The PDK used here is ASAP7 with modified .lib files: the timing, capacitance and power values were changed, while the .lef, .gds and wire RC files are unchanged. All results below are for the modified .lib, and differ from what the original PDK gives.

[src/rtl/rom_burst_sched.sv]
// Burst-read scheduler: two requesters share one coefficient ROM; each burst of
// 1..8 words is read one word per cycle and handed over as one 8-slot vector.
module rom_burst_sched #(
   parameter int DATA_WIDTH = 32,
   parameter int ROM_DEPTH  = 256,
   parameter int ADDR_WIDTH = $clog2(ROM_DEPTH),
   parameter int BURST_MAX  = 8
) (
   input  logic                            clk,
   input  logic                            reset,
   input  logic                            req0_valid,
   input  logic [ADDR_WIDTH-1:0]           req0_addr,
   input  logic [2:0]                      req0_len,
   output logic                            req0_ready,
   input  logic                            req1_valid,
   input  logic [ADDR_WIDTH-1:0]           req1_addr,
   input  logic [2:0]                      req1_len,
   output logic                            req1_ready,
   output logic                            rom_en,
   output logic [ADDR_WIDTH-1:0]           rom_addr,
   input  logic [DATA_WIDTH-1:0]           rom_data,
   output logic                            out_valid,
   input  logic                            out_ready,
   output logic [BURST_MAX*DATA_WIDTH-1:0] out_data,
   output logic                            out_src,
   output logic [3:0]                      out_len,
   output logic                            busy
);

   localparam logic [1:0] IDLE  = 2'd0;
   localparam logic [1:0] ISSUE = 2'd1;
   localparam logic [1:0] DRAIN = 2'd2;
   localparam logic [1:0] HOLD  = 2'd3;

   logic [1:0]            state_reg, state_next;
   logic                  prio_reg;
   logic                  src_reg;
   logic [ADDR_WIDTH-1:0] base_reg;
   logic [ADDR_WIDTH-1:0] last_addr_reg;
   logic [3:0]            len_reg;
   logic [3:0]            k_reg;
   logic                  grant0, grant1, grant_any;
   logic [ADDR_WIDTH-1:0] issue_addr;
   logic [BURST_MAX-1:0]  slot_cap;

   // Readies are forced low while reset is high so nothing is accepted into a clearing block.
   assign grant0    = (state_reg == IDLE) && !reset && req0_valid && (!req1_valid || !prio_reg);
   assign grant1    = (state_reg == IDLE) && !reset && req1_valid && (!req0_valid ||  prio_reg);
   assign grant_any = grant0 || grant1;

   assign req0_ready = grant0;
   assign req1_ready = grant1;
   assign issue_addr = base_reg + ADDR_WIDTH'(k_reg);
   assign rom_en     = (state_reg == ISSUE);
   assign rom_addr   = rom_en ? issue_addr : last_addr_reg;
   assign out_valid  = (state_reg == HOLD);
   assign out_src    = src_reg;
   assign out_len    = len_reg;
   assign busy       = (state_reg != IDLE);

   always_comb begin
      state_next = state_reg;
      case (state_reg)
         IDLE:    if (grant_any) state_next = ISSUE;
         ISSUE:   if (k_reg == len_reg - 4'd1) state_next = DRAIN;
         DRAIN:   state_next = HOLD;
         HOLD:    if (out_ready) state_next = IDLE;
         default: state_next = IDLE;
      endcase
   end

   always_ff @(posedge clk) begin
      if (reset) begin
         state_reg     <= IDLE;
         prio_reg      <= 1'b0;
         src_reg       <= 1'b0;
         base_reg      <= '0;
         last_addr_reg <= '0;
         len_reg       <= 4'd0;
         k_reg         <= 4'd0;
      end else begin
         state_reg <= state_next;
         if (grant_any) begin
            base_reg <= grant1 ? req1_addr : req0_addr;
            len_reg  <= 4'(grant1 ? req1_len : req0_len) + 4'd1;
            src_reg  <= grant1;
            prio_reg <= !grant1;
            k_reg    <= 4'd0;
         end
         if (state_reg == ISSUE) begin
            last_addr_reg <= issue_addr;
            k_reg         <= k_reg + 4'd1;
         end
      end
   end

   // ROM data lags its address by one cycle: issue k fills slot k-1, DRAIN fills the last slot.
   for (genvar gi = 0; gi < BURST_MAX; gi++) begin : g_slot
      logic [DATA_WIDTH-1:0] slot_reg;

      assign slot_cap[gi] = ((state_reg == ISSUE) && (k_reg == 4'(gi + 1))) ||
                            ((state_reg == DRAIN) && (len_reg == 4'(gi + 1)));

      always_ff @(posedge clk) begin
         if (reset || grant_any) begin
            slot_reg <= '0;
         end else if (slot_cap[gi]) begin
            slot_reg <= rom_data;
         end
      end

      assign out_data[gi*DATA_WIDTH +: DATA_WIDTH] = slot_reg;
   end

endmodule

[config.mk]
export PLATFORM = asap7
export DESIGN_NAME = rom_burst_sched
export DESIGN_NICKNAME = d
export VERILOG_FILES = /design/src/rtl/rom_burst_sched.sv
export SDC_FILE = /design/constraint.sdc
export NUM_CORES = 1
export LEC_CHECK = 0
export BC_NLDM_LIB_FILES = /design/modified/asap7sc7p5t_AO_RVT_FF_nldm_211120.lib /design/modified/asap7sc7p5t_INVBUF_RVT_FF_nldm_220122.lib /design/modified/asap7sc7p5t_OA_RVT_FF_nldm_211120.lib /design/modified/asap7sc7p5t_SIMPLE_RVT_FF_nldm_211120.lib /design/modified/asap7sc7p5t_SEQ_RVT_FF_nldm_220123.lib
export BUFFER_PORTS_ARGS = -buffer_cell BUFx4_ASAP7_75t_R
export CORE_ASPECT_RATIO = 1.25
export CORE_MARGIN = 0.5
export CORE_UTILIZATION = 50
export CORNER = BC
export CTS_CLUSTER_SIZE = 25
export DETAILED_ROUTE_END_ITERATION = 8
export HOLD_SLACK_MARGIN = 12.0
export MAX_ROUTING_LAYER = M5
export PLACE_DENSITY = 0.79
export RECOVER_POWER = 100
export SETUP_SLACK_MARGIN = 5.0
export SYNTH_ARGS = -nofsm -noshare
export SYNTH_HDL_FRONTEND = slang
export SYNTH_SLANG_ARGS = --single-unit
[constraint.sdc]
# times in ps, capacitances in fF
create_clock -name clk -period 320 [get_ports clk]
set_input_delay 64 -clock clk [delete_from_list [all_inputs] [get_ports clk]]
set_output_delay 64 -clock clk [all_outputs]
set_load 10 [all_outputs]
[asap7_excerpts/config.mk]
# Excerpt of asap7/config.mk
# The design's config.mk overrides what is set with ?=.
export DONT_USE_CELLS          = *x1p*_ASAP7* *xp*_ASAP7*
export DONT_USE_CELLS          += SDF* ICG*
export MIN_ROUTING_LAYER       ?= M2
export MIN_CLK_ROUTING_LAYER   ?= M4
export MAX_ROUTING_LAYER       ?= M7
[asap7_excerpts/tech.lef]
# Excerpt of asap7/lef/asap7_tech_1x_201209.lef
LAYER M2
  TYPE ROUTING ;
  DIRECTION HORIZONTAL ;
  WIDTH 0.018 ;
  PITCH 0.045 0.036 ;
END M2
LAYER M3
  TYPE ROUTING ;
  DIRECTION VERTICAL ;
  PITCH 0.036 ;
  WIDTH 0.018 ;
END M3
LAYER M4
  TYPE ROUTING ;
  DIRECTION HORIZONTAL ;
  PITCH 0.048 ;
  WIDTH 0.024 ;
END M4
LAYER M5
  TYPE ROUTING ;
  DIRECTION VERTICAL ;
  PITCH 0.048 ;
  WIDTH 0.024 ;
END M5
LAYER M6
  TYPE ROUTING ;
  DIRECTION HORIZONTAL ;
  PITCH 0.064 ;
  WIDTH 0.032 ;
END M6
LAYER M7
  TYPE ROUTING ;
  DIRECTION VERTICAL ;
  PITCH 0.064 ;
  WIDTH 0.032 ;
  TYPE ROUTING ;
  DIRECTION VERTICAL ;
END M7
# Excerpt of asap7/lef/asap7sc7p5t_28_R_1x_220121a.lef
SITE asap7sc7p5t
  CLASS CORE ;
  SIZE 0.054 BY 0.270 ;
END asap7sc7p5t
[asap7_excerpts/setRC.tcl]
# Excerpt of asap7/setRC.tcl
# kohm/um and fF/um, for estimates until the routed wires are extracted.
set_layer_rc -layer M2 -resistance 4.62311E-02 -capacitance 1.84542E-01
set_layer_rc -layer M3 -resistance 3.63251E-02 -capacitance 1.53955E-01
set_layer_rc -layer M4 -resistance 2.03083E-02 -capacitance 1.89434E-01
set_layer_rc -layer M5 -resistance 1.93005E-02 -capacitance 1.71593E-01
set_layer_rc -layer M6 -resistance 1.18619E-02 -capacitance 1.76146E-01
set_layer_rc -layer M7 -resistance 1.25311E-02 -capacitance 1.47030E-01
set_wire_rc -signal -resistance 3.23151E-02 -capacitance 1.73323E-01
set_wire_rc -clock -resistance 5.13971E-02 -capacitance 1.44549E-01
[asap7_excerpts/modified/cells.lib]
/* modified .lib (not the original values) */
/* An excerpt, not the whole library; the values are the modified ones that the flow read. Cells:
   for some kinds of gate, the type with the most instances after synthesis of the first run. Some
   cells of the worst setup path after layout of the first run are included. Delay tables are given
   for some arcs of that path, cut to the rows and columns near its slews and loads. Where several
   tables fit an arc's edges, the slowest sets its delay; tables that set no delay on this path are
   left out. Further tables are examples, with their first few index points only. All files have the
   units and conditions of the first. Other cells, attributes and tables are omitted. */
/* /design/modified/asap7sc7p5t_AO_RVT_FF_nldm_211120.lib (modified) */
library (asap7sc7p5t_AO_RVT_FF_nldm_211120) {
  delay_model : table_lookup;
  capacitive_load_unit (1,ff);
  leakage_power_unit : "1pW";
  time_unit : "1ps";
  voltage_unit : "1V";
  input_threshold_pct_fall : 50;
  input_threshold_pct_rise : 50;
  nom_voltage : 0.77;
  output_threshold_pct_fall : 50;
  output_threshold_pct_rise : 50;
  slew_lower_threshold_pct_fall : 10;
  slew_lower_threshold_pct_rise : 10;
  slew_upper_threshold_pct_fall : 90;
  slew_upper_threshold_pct_rise : 90;
  lu_table_template (delay_template_7x7_x1) {
    variable_1 : input_net_transition;
    variable_2 : total_output_net_capacitance;
  }
  cell (AO21x1_ASAP7_75t_R) {
    area : 0.08748;
    pin (Y) {
      direction : output;
      function : "(A1 * A2) + (B)";
      timing () {
        related_pin : "A2";
        timing_sense : positive_unate;
        timing_type : combinational;
        cell_fall (delay_template_7x7_x1) {
          index_1 ("5, 10, 20");
          index_2 ("0.72, 1.44, 2.88");
          values ( \
            "12.5741, 14.5927, 18.1027", \
            "13.8522, 15.8631, 19.3619", \
            "16.2665, 18.3057, 21.8344" \
          );
        }
      }
    }
    pin (A1) {
      direction : input;
      capacitance : 0.601408;
    }
    pin (A2) {
      direction : input;
      capacitance : 0.615148;
    }
    pin (B) {
      direction : input;
      capacitance : 0.615429;
    }
  }
  cell (AOI22x1_ASAP7_75t_R) {
    area : 0.1458;
    leakage_power () {
      value : 134.973;
    }
    pin (Y) {
      direction : output;
      function : "(!A1 * !B1) + (!A1 * !B2) + (!A2 * !B1) + (!A2 * !B2)";
    }
    pin (A1) {
      direction : input;
      capacitance : 1.16294;
    }
    pin (A2) {
      direction : input;
      capacitance : 1.29491;
    }
    pin (B1) {
      direction : input;
      capacitance : 1.07009;
    }
    pin (B2) {
      direction : input;
      capacitance : 1.2111;
    }
  }
}
/* /design/modified/asap7sc7p5t_INVBUF_RVT_FF_nldm_220122.lib (modified) */
library (asap7sc7p5t_INVBUF_RVT_FF_nldm_211120) {
  lu_table_template (delay_template_7x7_x1) {
    variable_1 : input_net_transition;
    variable_2 : total_output_net_capacitance;
  }
  cell (BUFx2_ASAP7_75t_R) {
    area : 0.0729;
    leakage_power () {
      value : 129.598;
    }
    pin (Y) {
      direction : output;
      function : "A";
    }
    pin (A) {
      direction : input;
      capacitance : 0.582812;
    }
  }
  cell (BUFx6f_ASAP7_75t_R) {
    area : 0.1458;
    pin (Y) {
      direction : output;
      function : "A";
      timing () {
        related_pin : "A";
        timing_sense : positive_unate;
        timing_type : combinational;
        cell_rise (delay_template_7x7_x1) {
          index_1 ("10, 20");
          index_2 ("2.88, 5.76, 11.52, 23.04");
          values ( \
            "12.6276, 14.3008, 17.1837, 22.5228", \
            "15.1375, 16.8301, 19.7255, 25.0969" \
          );
        }
      }
    }
    pin (A) {
      direction : input;
      capacitance : 1.34649;
    }
  }
  cell (INVx1_ASAP7_75t_R) {
    area : 0.04374;
    leakage_power () {
      value : 52.8382;
    }
    pin (Y) {
      direction : output;
      function : "!A";
      timing () {
        related_pin : "A";
        timing_sense : negative_unate;
        timing_type : combinational;
        cell_rise (delay_template_7x7_x1) {
          index_1 ("5, 10, 20");
          index_2 ("0.72, 1.44");
          values ( \
            "5.86879, 8.10032", \
            "7.5389, 10.0005", \
            "9.90243, 13.1722" \
          );
        }
      }
    }
    pin (A) {
      direction : input;
      capacitance : 0.560647;
    }
  }
}
/* /design/modified/asap7sc7p5t_OA_RVT_FF_nldm_211120.lib (modified) */
library (asap7sc7p5t_OA_RVT_FF_nldm_211120) {
  lu_table_template (delay_template_7x7_x1) {
    variable_1 : input_net_transition;
    variable_2 : total_output_net_capacitance;
  }
  power_lut_template (power_template_7x7_x1) {
    variable_1 : input_transition_time;
    variable_2 : total_output_net_capacitance;
  }
  cell (OA211x2_ASAP7_75t_R) {
    area : 0.11664;
    leakage_power () {
      value : 154.917;
    }
    pin (Y) {
      direction : output;
      function : "(A1 * B * C) + (A2 * B * C)";
      internal_power () {
        related_pin : "C";
        when : "(!A1 * A2 * B)";
        rise_power (power_template_7x7_x1) {
          index_1 ("5, 10, 20");
          index_2 ("1.44, 2.88");
          values ( \
            "0.193497, 0.198555", \
            "0.191702, 0.19659", \
            "0.189475, 0.193604" \
          );
        }
      }
    }
    pin (A1) {
      direction : input;
      capacitance : 0.367993;
    }
    pin (A2) {
      direction : input;
      capacitance : 0.387885;
    }
    pin (B) {
      direction : input;
      capacitance : 0.297172;
    }
    pin (C) {
      direction : input;
      capacitance : 0.304137;
    }
  }
  cell (OA21x2_ASAP7_75t_R) {
    area : 0.10206;
    pin (Y) {
      direction : output;
      function : "(A1 * B) + (A2 * B)";
      timing () {
        related_pin : "A2";
        timing_sense : positive_unate;
        timing_type : combinational;
        cell_rise (delay_template_7x7_x1) {
          index_1 ("5, 10");
          index_2 ("1.44, 2.88");
          values ( \
            "21.1479, 24.6776", \
            "23.0637, 26.5929" \
          );
        }
      }
    }
    pin (A1) {
      direction : input;
      capacitance : 0.420483;
    }
    pin (A2) {
      direction : input;
      capacitance : 0.440973;
    }
    pin (B) {
      direction : input;
      capacitance : 0.432698;
    }
  }
}
/* /design/modified/asap7sc7p5t_SIMPLE_RVT_FF_nldm_211120.lib (modified) */
library (asap7sc7p5t_SIMPLE_RVT_FF_nldm_250407) {
  lu_table_template (delay_template_7x7) {
    variable_1 : input_net_transition;
    variable_2 : total_output_net_capacitance;
  }
  power_lut_template (power_template_7x7) {
    variable_1 : input_transition_time;
    variable_2 : total_output_net_capacitance;
  }
  cell (AND2x2_ASAP7_75t_R) {
    area : 0.08748;
    cell_leakage_power : 170.898;
    leakage_power () {
      value : 170.898;
    }
    pin (Y) {
      direction : output;
      function : "(A * B)";
      timing () {
        related_pin : "A";
        timing_sense : positive_unate;
        timing_type : combinational;
        cell_rise (delay_template_7x7) {
          index_1 ("5, 10, 20");
          index_2 ("1.44, 2.88, 5.76");
          values ( \
            "13.1938, 15.453, 19.3501", \
            "14.0745, 16.3315, 20.2235", \
            "15.6461, 17.9151, 21.8186" \
          );
        }
      }
    }
    pin (A) {
      direction : input;
      capacitance : 0.435456;
    }
    pin (B) {
      direction : input;
      capacitance : 0.444298;
    }
  }
  cell (FAx1_ASAP7_75t_R) {
    area : 0.20412;
    pin (CON) {
      direction : output;
      function : "(!A * !B) + (!A * !CI) + (!B * !CI)";
      timing () {
        related_pin : "A";
        timing_sense : negative_unate;
        timing_type : combinational;
        when : "(!B * CI)";
        cell_fall (delay_template_7x7) {
          index_1 ("10, 20");
          index_2 ("0.72, 1.44");
          values ( \
            "16.2262, 20.1416", \
            "18.6847, 22.7996" \
          );
        }
      }
    }
    pin (SN) {
      direction : output;
      function : "(A * B * !CI) + (A * !B * CI) + (!A * B * CI) + (!A * !B * !CI)";
    }
    pin (A) {
      direction : input;
      capacitance : 2.00241;
    }
    pin (B) {
      direction : input;
      capacitance : 2.19714;
    }
    pin (CI) {
      direction : input;
      capacitance : 1.61826;
    }
  }
  cell (MAJx2_ASAP7_75t_R) {
    area : 0.13122;
    cell_leakage_power : 185.336;
    leakage_power () {
      value : 185.336;
    }
    pin (Y) {
      direction : output;
      function : "(A * B) + (A * C) + (B * C)";
    }
    pin (A) {
      direction : input;
      capacitance : 0.646887;
    }
    pin (B) {
      direction : input;
      capacitance : 1.22569;
    }
    pin (C) {
      direction : input;
      capacitance : 1.05552;
    }
  }
  cell (NAND2x1_ASAP7_75t_R) {
    area : 0.08748;
    cell_leakage_power : 94.9296;
    leakage_power () {
      value : 94.9296;
    }
    pin (Y) {
      direction : output;
      function : "(!A) + (!B)";
      timing () {
        related_pin : "A";
        timing_sense : negative_unate;
        timing_type : combinational;
        cell_rise (delay_template_7x7) {
          index_1 ("5, 10, 20");
          index_2 ("0.72, 1.44, 2.88");
          values ( \
            "10.5467, 13.2698, 18.563", \
            "12.7758, 15.5152, 20.8444", \
            "16.7202, 19.9796, 25.519" \
          );
        }
      }
      internal_power () {
        related_pin : "B";
        rise_power (power_template_7x7) {
          index_1 ("5, 10");
          index_2 ("0.72, 1.44, 2.88");
          values ( \
            "0.214963, 0.235024, 0.25338", \
            "0.196059, 0.213464, 0.233709" \
          );
        }
      }
    }
    pin (A) {
      direction : input;
      capacitance : 0.766076;
    }
    pin (B) {
      direction : input;
      capacitance : 0.76719;
    }
  }
  cell (NOR2x1_ASAP7_75t_R) {
    area : 0.08748;
    cell_leakage_power : 74.3141;
    leakage_power () {
      value : 74.3141;
    }
    pin (Y) {
      direction : output;
      function : "(!A * !B)";
    }
    pin (A) {
      direction : input;
      capacitance : 0.740819;
    }
    pin (B) {
      direction : input;
      capacitance : 0.750849;
    }
  }
  cell (NOR2x2_ASAP7_75t_R) {
    area : 0.1458;
    pin (Y) {
      direction : output;
      function : "(!A * !B)";
      timing () {
        related_pin : "B";
        timing_sense : negative_unate;
        timing_type : combinational;
        cell_rise (delay_template_7x7) {
          index_1 ("20, 40");
          index_2 ("2.88, 5.76");
          values ( \
            "12.5196, 17.2016", \
            "15.8567, 21.9856" \
          );
        }
      }
    }
    pin (A) {
      direction : input;
      capacitance : 1.43365;
    }
    pin (B) {
      direction : input;
      capacitance : 1.51407;
    }
  }
  cell (OR3x1_ASAP7_75t_R) {
    area : 0.08748;
    cell_leakage_power : 91.0084;
    leakage_power () {
      value : 91.0084;
    }
    pin (Y) {
      direction : output;
      function : "(A) + (B) + (C)";
      timing () {
        related_pin : "A";
        timing_sense : positive_unate;
        timing_type : combinational;
        cell_fall (delay_template_7x7) {
          index_1 ("10, 20");
          index_2 ("1.44, 2.88, 5.76");
          values ( \
            "24.8354, 29.6913, 38.1162", \
            "28.0801, 32.9363, 41.3648" \
          );
        }
      }
    }
    pin (A) {
      direction : input;
      capacitance : 0.660232;
    }
    pin (B) {
      direction : input;
      capacitance : 0.619319;
    }
    pin (C) {
      direction : input;
      capacitance : 0.652731;
    }
  }
  cell (XNOR2x2_ASAP7_75t_R) {
    area : 0.16038;
    cell_leakage_power : 277.857;
    leakage_power () {
      value : 277.857;
    }
    pin (Y) {
      direction : output;
      function : "(A * B) + (!A * !B)";
    }
    pin (A) {
      direction : input;
      capacitance : 0.984838;
    }
    pin (B) {
      direction : input;
      capacitance : 0.923049;
    }
  }
  cell (XOR2x2_ASAP7_75t_R) {
    area : 0.16038;
    pin (Y) {
      direction : output;
      function : "(A * !B) + (!A * B)";
      timing () {
        related_pin : "A";
        timing_sense : non_unate;
        timing_type : combinational;
        cell_rise (delay_template_7x7) {
          index_1 ("10, 20");
          index_2 ("1.44, 2.88");
          values ( \
            "20.4687, 22.6261", \
            "22.5949, 24.7541" \
          );
        }
      }
    }
    pin (A) {
      direction : input;
      capacitance : 0.906202;
    }
    pin (B) {
      direction : input;
      capacitance : 0.984383;
    }
  }
}
/* /design/modified/asap7sc7p5t_SEQ_RVT_FF_nldm_220123.lib (modified) */
library (asap7sc7p5t_SEQ_RVT_FF_nldm_220123) {
  lu_table_template (delay_template_7x7) {
    variable_1 : input_net_transition;
    variable_2 : total_output_net_capacitance;
  }
  power_lut_template (passive_power_template_7x1) {
    variable_1 : input_transition_time;
  }
  cell (DFFHQNx1_ASAP7_75t_R) {
    area : 0.2916;
    leakage_power () {
      value : 194.4;
    }
    pin (QN) {
      direction : output;
      function : "IQN";
    }
    pin (CLK) {
      direction : input;
      capacitance : 0.51157;
      internal_power () {
        when : "(!D * !QN)";
        fall_power (passive_power_template_7x1) {
          index_1 ("5, 10, 20");
          values ( \
            "0.423364, 0.419947, 0.416905" \
          );
        }
      }
    }
    pin (D) {
      direction : input;
      capacitance : 0.608923;
    }
    ff (IQN,IQNN) {
      clocked_on : "CLK";
      next_state : "!D";
    }
  }
  cell (DFFHQNx2_ASAP7_75t_R) {
    area : 0.30618;
    pin (QN) {
      direction : output;
      function : "IQN";
      timing () {
        related_pin : "CLK";
        timing_sense : non_unate;
        timing_type : rising_edge;
        cell_fall (delay_template_7x7) {
          index_1 ("5, 10, 20");
          index_2 ("1.44, 2.88");
          values ( \
            "53.078, 58.5126", \
            "55.1336, 60.5646", \
            "58.77, 64.2002" \
          );
        }
      }
    }
    pin (CLK) {
      direction : input;
      capacitance : 0.51152;
    }
    pin (D) {
      direction : input;
      capacitance : 0.609122;
    }
    ff (IQN,IQNN) {
      clocked_on : "CLK";
      next_state : "!D";
    }
  }
}
The following results are with the modified .lib, not the original.
Cells and area after synthesis of the first run, for the excerpt's cell types
Cells by type: DFFHQNx1 (number 284, area 82.814 um^2); INVx1 (number 275, area 12.028 um^2); NAND2x1 (number 269, area 23.532 um^2); BUFx2 (number 267, area 19.464 um^2); OA211x2 (number 262, area 30.560 um^2); BUFx6f (number 21, area 3.062 um^2); OA21x2 (number 21, area 2.143 um^2); AND2x2 (number 18, area 1.575 um^2); XNOR2x2 (number 12, area 1.925 um^2); NOR2x1 (number 12, area 1.050 um^2); AOI22x1 (number 6, area 0.875 um^2); AO21x1 (number 5, area 0.437 um^2); MAJx2 (number 4, area 0.525 um^2); XOR2x2 (number 3, area 0.481 um^2); OR3x1 (number 3, area 0.262 um^2); FAx1 (number 1, area 0.204 um^2); types not in the excerpt (24) (number 119, area 12.408 um^2); all cells (number 1582, area 193.345 um^2).

Cell delays on the worst setup path of the routed design of the first run
With extracted wires. A load is pins plus wire; the timer also models wire resistance, so a delay can differ from the table's value at that load.

Path type: flip-flop to output port. Clock arrival at the launching flip-flop: 61.6 ps.

Arc by arc: DFFHQNx2 (timing arc CLK to QN, transitions rise to fall, wire delay to the input 0.0 ps, slew at the input 13.3 ps, fanout 2, load 2.38 fF, arc delay 59.8 ps, output arrival 121.4 ps); NOR2x2 (timing arc B to Y, transitions fall to rise, wire delay to the input 0.2 ps, slew at the input 25.6 ps, fanout 2, load 2.97 fF, arc delay 13.6 ps, output arrival 135.2 ps); FAx1 (timing arc A to CON, transitions rise to fall, wire delay to the input 0.2 ps, slew at the input 17.3 ps, fanout 2, load 1.37 fF, arc delay 21.7 ps, output arrival 157.0 ps); BUFx3 (timing arc A to Y, transitions fall to fall, wire delay to the input 0.1 ps, slew at the input 32.1 ps, fanout 3, load 2.70 fF, arc delay 20.8 ps, output arrival 177.9 ps); AO21x1 (timing arc A2 to Y, transitions fall to fall, wire delay to the input 0.2 ps, slew at the input 8.8 ps, fanout 1, load 0.78 fF, arc delay 13.7 ps, output arrival 191.7 ps); AO221x1 (timing arc B2 to Y, transitions fall to fall, wire delay to the input 0.1 ps, slew at the input 7.7 ps, fanout 2, load 1.57 fF, arc delay 21.5 ps, output arrival 213.4 ps); OR3x1 (timing arc A to Y, transitions fall to fall, wire delay to the input 0.1 ps, slew at the input 12.3 ps, fanout 2, load 1.88 fF, arc delay 27.0 ps, output arrival 240.4 ps); XOR2x2 (timing arc A to Y, transitions fall to rise, wire delay to the input 0.2 ps, slew at the input 17.3 ps, fanout 2, load 1.03 fF, arc delay 21.4 ps, output arrival 262.0 ps); OA21x2 (timing arc A2 to Y, transitions rise to rise, wire delay to the input 0.1 ps, slew at the input 6.6 ps, fanout 1, load 1.61 fF, arc delay 22.1 ps, output arrival 284.2 ps); BUFx6f (timing arc A to Y, transitions rise to rise, wire delay to the input 0.2 ps, slew at the input 13.3 ps, fanout 1, load 10.21 fF, arc delay 16.7 ps, output arrival 301.1 ps).

Arrival: 302.4 ps. Required time: 256.0 ps. Slack: -46.4 ps.

The following results are with the modified .lib, not the original.
==> flow_summary.json, run 1 <==
{
  "rsz0062_at_grt": "true",
  "grt.overflow.total": 0,
  "max_freq_mhz": 2730,
  "arrival_ps": 302,
  "cts_tree": "built",
  "start_util_pct": 50.5,
  "grt_start_max_net_pins": 105,
  "min-delay-start": "req0_addr[4]",
  "leakage_nw": 206,
  "synthCells": 1582,
  "dp.cells": 1746,
  "period_share_pct": 115,
  "antenna_cells": 0,
  "vias_per_cell": 6.95,
  "die_y_um": 23.0,
  "finalSetupViolCount": 39,
  "dp_hpwl_um": 2680,
  "maxSlewHeadroom_pct": 49.4,
  "final_net_count": 1671,
  "cp.buffers_inverters": 2,
  "syn-cell-area_um2": 193,
  "ys_warn_count": 1,
  "wl_per_cell_um": 2.16,
  "critPathTopFamily": "flip-flops",
  "drtPass1Iterations": 4,
  "portBuffers": 332,
  "path_class": "flop to output port",
  "critPathMaxFanout": 3,
  "worst_pin_slew_ps": 162,
  "clock_latency_ps": 64,
  "largest_reg_flops": 256,
  "ys_seq_area_share_pct": 42.8,
  "rows": 81,
  "drt-initial-drc-count": 332,
  "synth-seq-cells": 284,
  "final.setup.worst_slack_ps": -46.4,
  "cts_buffers": 15,
  "globalplace.congestion": 0.640,
  "io_pins": 333,
  "area_delta_synth_final_pct": 9.77,
  "cts-root-buf": "BUFx8",
  "cp-start-kind": "flop",
  "dp_slack_ps": 8.65,
  "worstPathCellList": "NOR2x2, FAx1, BUFx3, AO21x1, AO221x1, OR3x1, XOR2x2, OA21x2, BUFx6f",
  "final_cell_mix": "BUFx4 (326), DFFHQNx1 (281), INVx1 (275)",
  "num_vias": 12400,
  "tns_ps": -379,
  "mostFrequentLayoutCell": "BUFx4",
  "critPathCaptureType": "output port",
  "clk_pin_slew_ps": 13,
  "synth.avg_cell_area_um2": 0.122,
  "grt_pass1_vias": 11700,
  "power_density_nw_per_um2": 8320,
  "slew_viol_final": 0,
  "status": "finished with violations",
  "grt_pass1_wl_um": 5900,
  "layout-drive-gt1-share_pct": 45.4,
  "n_fill_cell": 1870,
  "dieArea_um2": 427,
  "skew_ps": 7.44,
  "placed_cell_area_um2": 206,
  "layout.cell_area.non_filler_um2": 212,
  "cpPeakStageDelay_ps": 60,
  "final_hold_viol_count": 0,
  "failed_checks": "negative setup slack",
  "hold_class": "input pin to flop",
  "slowest_stage": "DFFHQNx2",
  "maxCapViolations": 0,
  "core_um2": 383,
  "power.total_w": 0.00177,
  "h-tree-depth": 1,
  "ant_nets": 0,
  "peakVddDrop_v": 0.00422,
  "dieWidth_um": 18.6,
  "layout.cells.non_filler": 1778,
  "cts_max_path_buffers": 3,
  "synth.distinct_cells": 40,
  "routed_wl_um": 3830,
  "crit_start": "k_reg[0]",
  "cts_sinks": 284,
  "grt_util_all_layers_pct": 13.8,
  "critPathRequiredTime_ps": 256,
  "syn_nets": 1642,
  "finalCriticalPeriod_ps": 366,
  "timing.rr.start": "state_reg[0]",
  "remaining_drc_errors": 0
}
[routing by layer]
metal	up-vias	GRT usage, %	wire, um
M2	6580	23.7	1440
M5	0	3.04	160
M7	-	-	0
M1	4808	-	-
M4	191	2.34	320
M3	781	22.4	1910
M6	0	-	0
[cell usage after synthesis (all sizes together)]
library cell	number	share of area (%)
AO32	1	0.060
OAI22	1	0.075
AOI211	2	0.18
AND2	19	0.90
INV	278	6.3
AOI21	6	0.36
AOI221	1	0.11
AO222	2	0.18
AO221	1	0.075
NOR3	1	0.083
AO21	5	0.23
OA211	262	16
OR2	1	0.045
AND5	2	0.12
AND4	7	0.39
XNOR2	12	1.0
BUF	361	15
OA22	1	0.075
AO22	5	0.34
FA	1	0.11
OA21	21	1.1
AO31	1	0.12
OR3	4	0.19
OAI21	2	0.12
AOI22	6	0.45
NOR2	12	0.54
DFFHQN	284	43
MAJ	4	0.27
AND3	6	0.27
NAND2	270	12
XOR2	3	0.25
[metrics by stage]
stage	hold slack [ps]	util, %
global route	15.1	55.5
finish	19.9	55.5
CTS	16.2	55.5
global placement	50.9	53.8
floorplan	49.4	-
detailed placement	51.5	53.8
[worst paths after layout]
check,to,slack (ps),cells after the start
worst max register to register,g_slot[5].slot_reg[26],-10,6
worst min register to register,prio_reg,52,1
worst max-delay path,rom_addr[7],-46,9
worst min-delay path,base_reg[4],20,2
[repair_timing]
action,in CTS,in global routing
setup buffers,9,1
pin swaps,7,2
hold endpoints to repair,1,0
setup endpoints to repair,9,6
hold buffers,1,0
gates resized for setup,15,1
[final cells by class]
cell class / instances / area [um^2] / share of cell area [%]
Clock inverter: 6 / 0.335 / 0.158
Multi-Input combinational cell: 659 / 69.1 / 32.6
Inverter: 278 / 12.2 / 5.76
Clock buffer: 16 / 4.69 / 2.21
Sequential cell: 284 / 82.9 / 39.0
Timing Repair Buffer: 373 / 38.2 / 18.0
Tap cell: 162 / 4.72 / 2.23
[report_power, final]
part / total, W / internal [W] / leakage (nW) / switching (W)
Combinational: 0.000264 / 0.0000878 / 138 / 0.000176
Sequential: 0.000810 / 0.000795 / 60.5 / 0.0000152
Clock: 0.000691 / 0.000248 / 7.29 / 0.000443
[cells by family (layout without fill, tap and decap cells)]
logic type | count (synthesis) | after routing | synth area share, %
buf+inv | 639 | 673 | 21.5
simple gates | 322 | 322 | 14.8
compound gates | 317 | 317 | 19.3
flops | 284 | 284 | 42.8
xor+xnor | 15 | 15 | 1.24
fa+ha+maj | 5 | 5 | 0.377
(Power assumes the default switching activity.)
==> run 2: changes to the inputs <==
Clock period 320 ps to 295 ps, I/O delays scaled along.
The following results are with the modified .lib, not the original.
==> run 2 against run 1 <==
  * The flow still finishes with violations (negative setup slack)
  * Clock-buffer cell count fell by 1
  * Die area stayed put
  * Cell area shrank 2.9%
  * Critical path depth stayed put
  * Cell count grew 0.45%
  * Clock skew down 0.11 ps
  * Highest routed layer unchanged
==> flow_summary.json, run 2 (synthesis gave the netlist of run 1 again) <==
{
  "portBuffers": 332,
  "drtPass1Iterations": 5,
  "wl_per_cell_um": 2.16,
  "critPathMaxFanout": 3,
  "crit_start": "k_reg[0]",
  "grt.overflow.total": 0,
  "hold_class": "input pin to flop",
  "dp_hpwl_um": 2670,
  "dp_slack_ps": -4.21,
  "leakage_nw": 194,
  "grt_pass1_wl_um": 5900,
  "remaining_drc_errors": 0,
  "drt-initial-drc-count": 376,
  "antenna_cells": 0,
  "mostFrequentLayoutCell": "DFFHQNx1",
  "period_share_pct": 124,
  "min-delay-start": "reset",
  "cts_tree": "built",
  "failed_checks": "negative setup slack",
  "layout.cells.non_filler": 1786,
  "dieArea_um2": 427,
  "peakVddDrop_v": 0.00449,
  "path_class": "flop to output port",
  "slew_viol_final": 0,
  "dp.cells": 1753,
  "skew_ps": 7.32,
  "power_density_nw_per_um2": 9210,
  "clk_pin_slew_ps": 19,
  "clock_latency_ps": 64,
  "cp-start-kind": "flop",
  "maxSlewHeadroom_pct": 62.5,
  "die_y_um": 23.0,
  "rsz0062_at_grt": "true",
  "vias_per_cell": 6.93,
  "cts_sinks": 284,
  "rows": 81,
  "h-tree-depth": 1,
  "dieWidth_um": 18.6,
  "arrival_ps": 306,
  "final_hold_viol_count": 0,
  "final_cell_mix": "DFFHQNx1 (283), INVx1 (276), NAND2x1 (269)",
  "cts_max_path_buffers": 3,
  "critPathCaptureType": "output port",
  "grt_pass1_vias": 11700,
  "power.total_w": 0.00190,
  "finalCriticalPeriod_ps": 365,
  "globalplace.congestion": 0.613,
  "area_delta_synth_final_pct": 6.63,
  "hold_ws_ps": 16.7,
  "max_freq_mhz": 2740,
  "status": "finished with violations",
  "layout-drive-gt1-share_pct": 45.4,
  "cts-root-buf": "BUFx8",
  "worst_pin_slew_ps": 120,
  "routed_wl_um": 3850,
  "core_um2": 383,
  "finalSetupViolCount": 113,
  "timing.rr.start": "state_reg[0]",
  "grt_start_max_net_pins": 65,
  "cts_buffers": 15,
  "critPathRequiredTime_ps": 236,
  "maxCapViolations": 0,
  "ant_nets": 0,
  "io_pins": 333,
  "num_vias": 12400,
  "largest_reg_flops": 256,
  "final_net_count": 1679,
  "grt_util_all_layers_pct": 13.8,
  "final_core_util_pct": 53.9,
  "final.setup.worst_slack_ps": -70.2,
  "start_util_pct": 50.5
}
-- run 2: where the power goes --
part | leakage (nW) | switching (W) | internal (W) | total, W
Combinational | 126 | 0.000193 | 0.0000948 | 0.000288
Clock | 6.93 | 0.000479 | 0.000254 | 0.000732
Sequential | 60.4 | 0.0000156 | 0.000862 | 0.000878
Total | 194 | 0.000688 | 0.00121 | 0.00190
-- run 2: cell type report --
cell class,count,area [um^2]
Fill cell,2011,176
Multi-Input combinational cell,659,69.0
Clock buffer,15,4.37
Timing Repair Buffer,381,32.6
Sequential cell,284,82.8
Clock inverter,7,0.437
Tap cell,162,4.72
Inverter,278,12.2
-- run 2: per-stage QoR --
stage	setup TNS, ps	area (um^2)
final	-1288	206
after global routing	-2261	206
after floorplan	-30.5	194
after CTS	-313	213
after global placement	-3.51	207
after detailed placement	-4.21	207
-- run 2: final timing paths --
kind | end | slack [ps] | depth (start not counted)
worst max-delay path | rom_addr[7] | -70 | 9
worst min-delay path | prio_reg | 17 | 3
worst max register to register | g_slot[6].slot_reg[24] | -24 | 6
worst min register to register | prio_reg | 52 | 1
-- run 2: worst max-delay path, cell delays in order (launching register included) --
cell	delay, ps
DFFHQNx2	62
NOR2x2	12
FAx1	22
BUFx3	21
AO21x1	14
AO221x1	21
OR3x1	28
XOR2x2	22
OA21x2	22
BUFx6f	17
-- run 2: timing repair --
| action | in CTS | in global routing |
|---|---|---|
| resized for setup | 16 | 2 |
| hold buffers | 5 | 0 |
| cloned | 0 | 0 |
| pin swaps | 6 | 4 |
| setup buffers | 4 | 3 |
| endpoints found under the setup margin | 9 | 9 |
| hold endpoints to repair | 4 | 0 |
-- run 2: per-layer routing --
layer,GRT usage (%),share of wire [%],wire [um]
M6,-,0,0
M7,-,0,0
M2,22.9,37,1430
M3,22.6,50,1930
M5,2.69,3.5,136
M4,3.10,9.2,355
==> run 3: changes to the inputs <==
Settings changed: CORE_UTILIZATION 50 to 51, CTS_BUF_LIST from default to BUFx8_ASAP7_75t_R, PLACE_DENSITY 0.79 to 0.8.
The following results are with the modified .lib, not the original.
==> run 3 against run 2 <==
  * The flow still finishes with violations (negative setup slack)
  * Sequential cell count unchanged
  * Clock power increased by 12%
  * Register-to-register slack improved by 4 ps
  * Worst setup slack improved by 3.2 ps
  * Sequential share of layout area decreased by 0.22 points
  * Routed wire length increased by 1.4%
  * Power increased by 4.7%
  * Combinational power about the same
  * Via count increased by 0.15%
  * Die area decreased by 1.9%
  * First-iteration DRC count decreased by 20%
  * Largest cell class unchanged
  * Highest routed layer unchanged
==> flow_summary.json, run 3 (synthesis gave the netlist of run 1 again) <==
{
  "die_y_um": 22.8,
  "drtPass1Iterations": 4,
  "vias_per_cell": 6.81,
  "finalCriticalPeriod_ps": 362,
  "cp-start-kind": "flop",
  "hold_class": "input pin to flop",
  "finalSetupViolCount": 188,
  "area_delta_synth_final_pct": 7.25,
  "antenna_cells": 0,
  "failed_checks": "negative setup slack",
  "dp_hpwl_um": 2670,
  "critPathMaxFanout": 3,
  "status": "finished with violations",
  "layout.cells.non_filler": 1821,
  "grt.overflow.total": 0,
  "worst_pin_slew_ps": 139,
  "clk_pin_slew_ps": 13,
  "maxSlewHeadroom_pct": 56.7,
  "layout-drive-gt1-share_pct": 46.4,
  "dieArea_um2": 419,
  "min_to": "prio_reg",
  "timing.rr.end": "g_slot[6].slot_reg[18]",
  "dieWidth_um": 18.4,
  "grt_start_max_net_pins": 76,
  "num_vias": 12400,
  "path_class": "flop to output port",
  "layout.cell_area.non_filler_um2": 207,
  "critPathRequiredTime_ps": 236,
  "wl_per_cell_um": 2.14,
  "critPathTopFamily": "flip-flops",
  "largest_reg_flops": 256,
  "drt-initial-drc-count": 302,
  "cts_sinks": 284,
  "worstPathCellList": "NOR2x2, FAx1, BUFx3, AO21x1, AO221x1, OR3x1, XOR2x2, OA21x2, BUFx6f",
  "h-tree-depth": 1,
  "io_pins": 333,
  "grt_util_all_layers_pct": 14.3,
  "cp.buffers_inverters": 2,
  "power_density_nw_per_um2": 9590,
  "dp.cells": 1751,
  "cts-root-buf": "BUFx8",
  "grt_pass1_wl_um": 6020,
  "cts_tree": "built",
  "skew_ps": 4.19,
  "rsz0062_at_grt": "true",
  "holdPathStages": 3,
  "final_cell_mix": "DFFHQNx1 (282), INVx1 (280), BUFx2 (275)",
  "routed_wl_um": 3900,
  "maxCapViolations": 0,
  "final.setup.worst_slack_ps": -67.0,
  "slew_viol_final": 0,
  "cts_buffers": 30,
  "r2r_slack_ps": -20,
  "timing.rr.start": "state_reg[0]",
  "core_um2": 374,
  "peakVddDrop_v": 0.00412,
  "arrival_ps": 303,
  "cts_max_path_buffers": 3,
  "placed_cell_area_um2": 207,
  "min-delay-start": "reset",
  "slowest_stage": "DFFHQNx2",
  "ant_nets": 0,
  "max_freq_mhz": 2760,
  "critPathCaptureType": "output port",
  "reg2reg_depth": 6,
  "n_fill_cell": 1968,
  "final_net_count": 1698,
  "portBuffers": 332,
  "leakage_nw": 194,
  "remaining_drc_errors": 0,
  "period_share_pct": 123,
  "start_util_pct": 51.6,
  "mostFrequentLayoutCell": "DFFHQNx1",
  "grt_pass1_vias": 11900,
  "final_hold_viol_count": 0,
  "globalplace.congestion": 0.623,
  "cpPeakStageDelay_ps": 59,
  "rows": 80,
  "clock_latency_ps": 64
}
run 3: timing repair:
item | CTS | global route
endpoints found under the setup margin | 10 | 10
endpoints found under the hold margin | 4 | 0
hold buffers | 5 | 0
pin swaps | 7 | 4
setup buffers | 8 | 2
cloned | 0 | 0
resized for setup | 20 | 2
run 3: per-layer routing:
metal	vias up	part of all wire, %	routed length [um]	global-route usage (%)
M1	4880	-	-	-
M2	6558	36	1420	23.5
M3	756	50	1950	23.7
M4	205	9.1	356	3.34
M5	0	4.4	170	2.96
M6	0	0	0	-
M7	-	0	0	-
run 3: layout make-up:
cell class / count / area (um^2) / share of cell area [%]
sequential: 284 / 82.8 / 40.0
tap: 160 / 4.67 / 2.25
clock inverter: 24 / 1.49 / 0.717
multi-input combinational: 659 / 69.0 / 33.3
clock buffer: 31 / 5.42 / 2.62
inverter: 278 / 12.2 / 5.90
timing repair buffer: 385 / 31.7 / 15.3
run 3: through the flow:
stage	util, %	setup slack (ps)	total power [W]	hold WS [ps]	setup TNS (ps)
floorplan	-	-28.3	0.00114	49.4	-30.5
global placement	55.2	-4.05	0.00119	51.1	-4.05
detailed placement	55.2	-4.33	0.00119	52.3	-4.33
CTS	57.5	-69.4	0.00201	13.8	-316
global route	55.4	-77.4	0.00206	14.8	-5263
finish	55.4	-67.0	0.00199	18.0	-2300
run 3: how the worst max path moves through the flow:
stage / startpoint / endpoint / slack (ps) / depth (start not counted)
after floorplan: k_reg[0] / rom_addr[7] / -28 / 8
after global placement: k_reg[0] / rom_addr[7] / -4 / 9
after detailed placement: k_reg[0] / rom_addr[7] / -4 / 9
after CTS: k_reg[0] / rom_addr[7] / -69 / 9
after global routing: k_reg[0] / rom_addr[7] / -77 / 9
final: k_reg[0] / rom_addr[7] / -67 / 9
run 3: report_power, final:
part / internal (W) / switching, W
Clock: 0.000302 / 0.000517
Sequential: 0.000864 / 0.0000156
Combinational: 0.0000936 / 0.000194
Total: 0.00126 / 0.000727
run 3: worst reg2reg max path, stage delays in order, from the launching register on:
cell and delay (ps):
DFFHQNx2 58, BUFx2 21, NAND2x1 14, OR3x1 44, AND2x2 60, BUFx6f 53
OA211x2 61
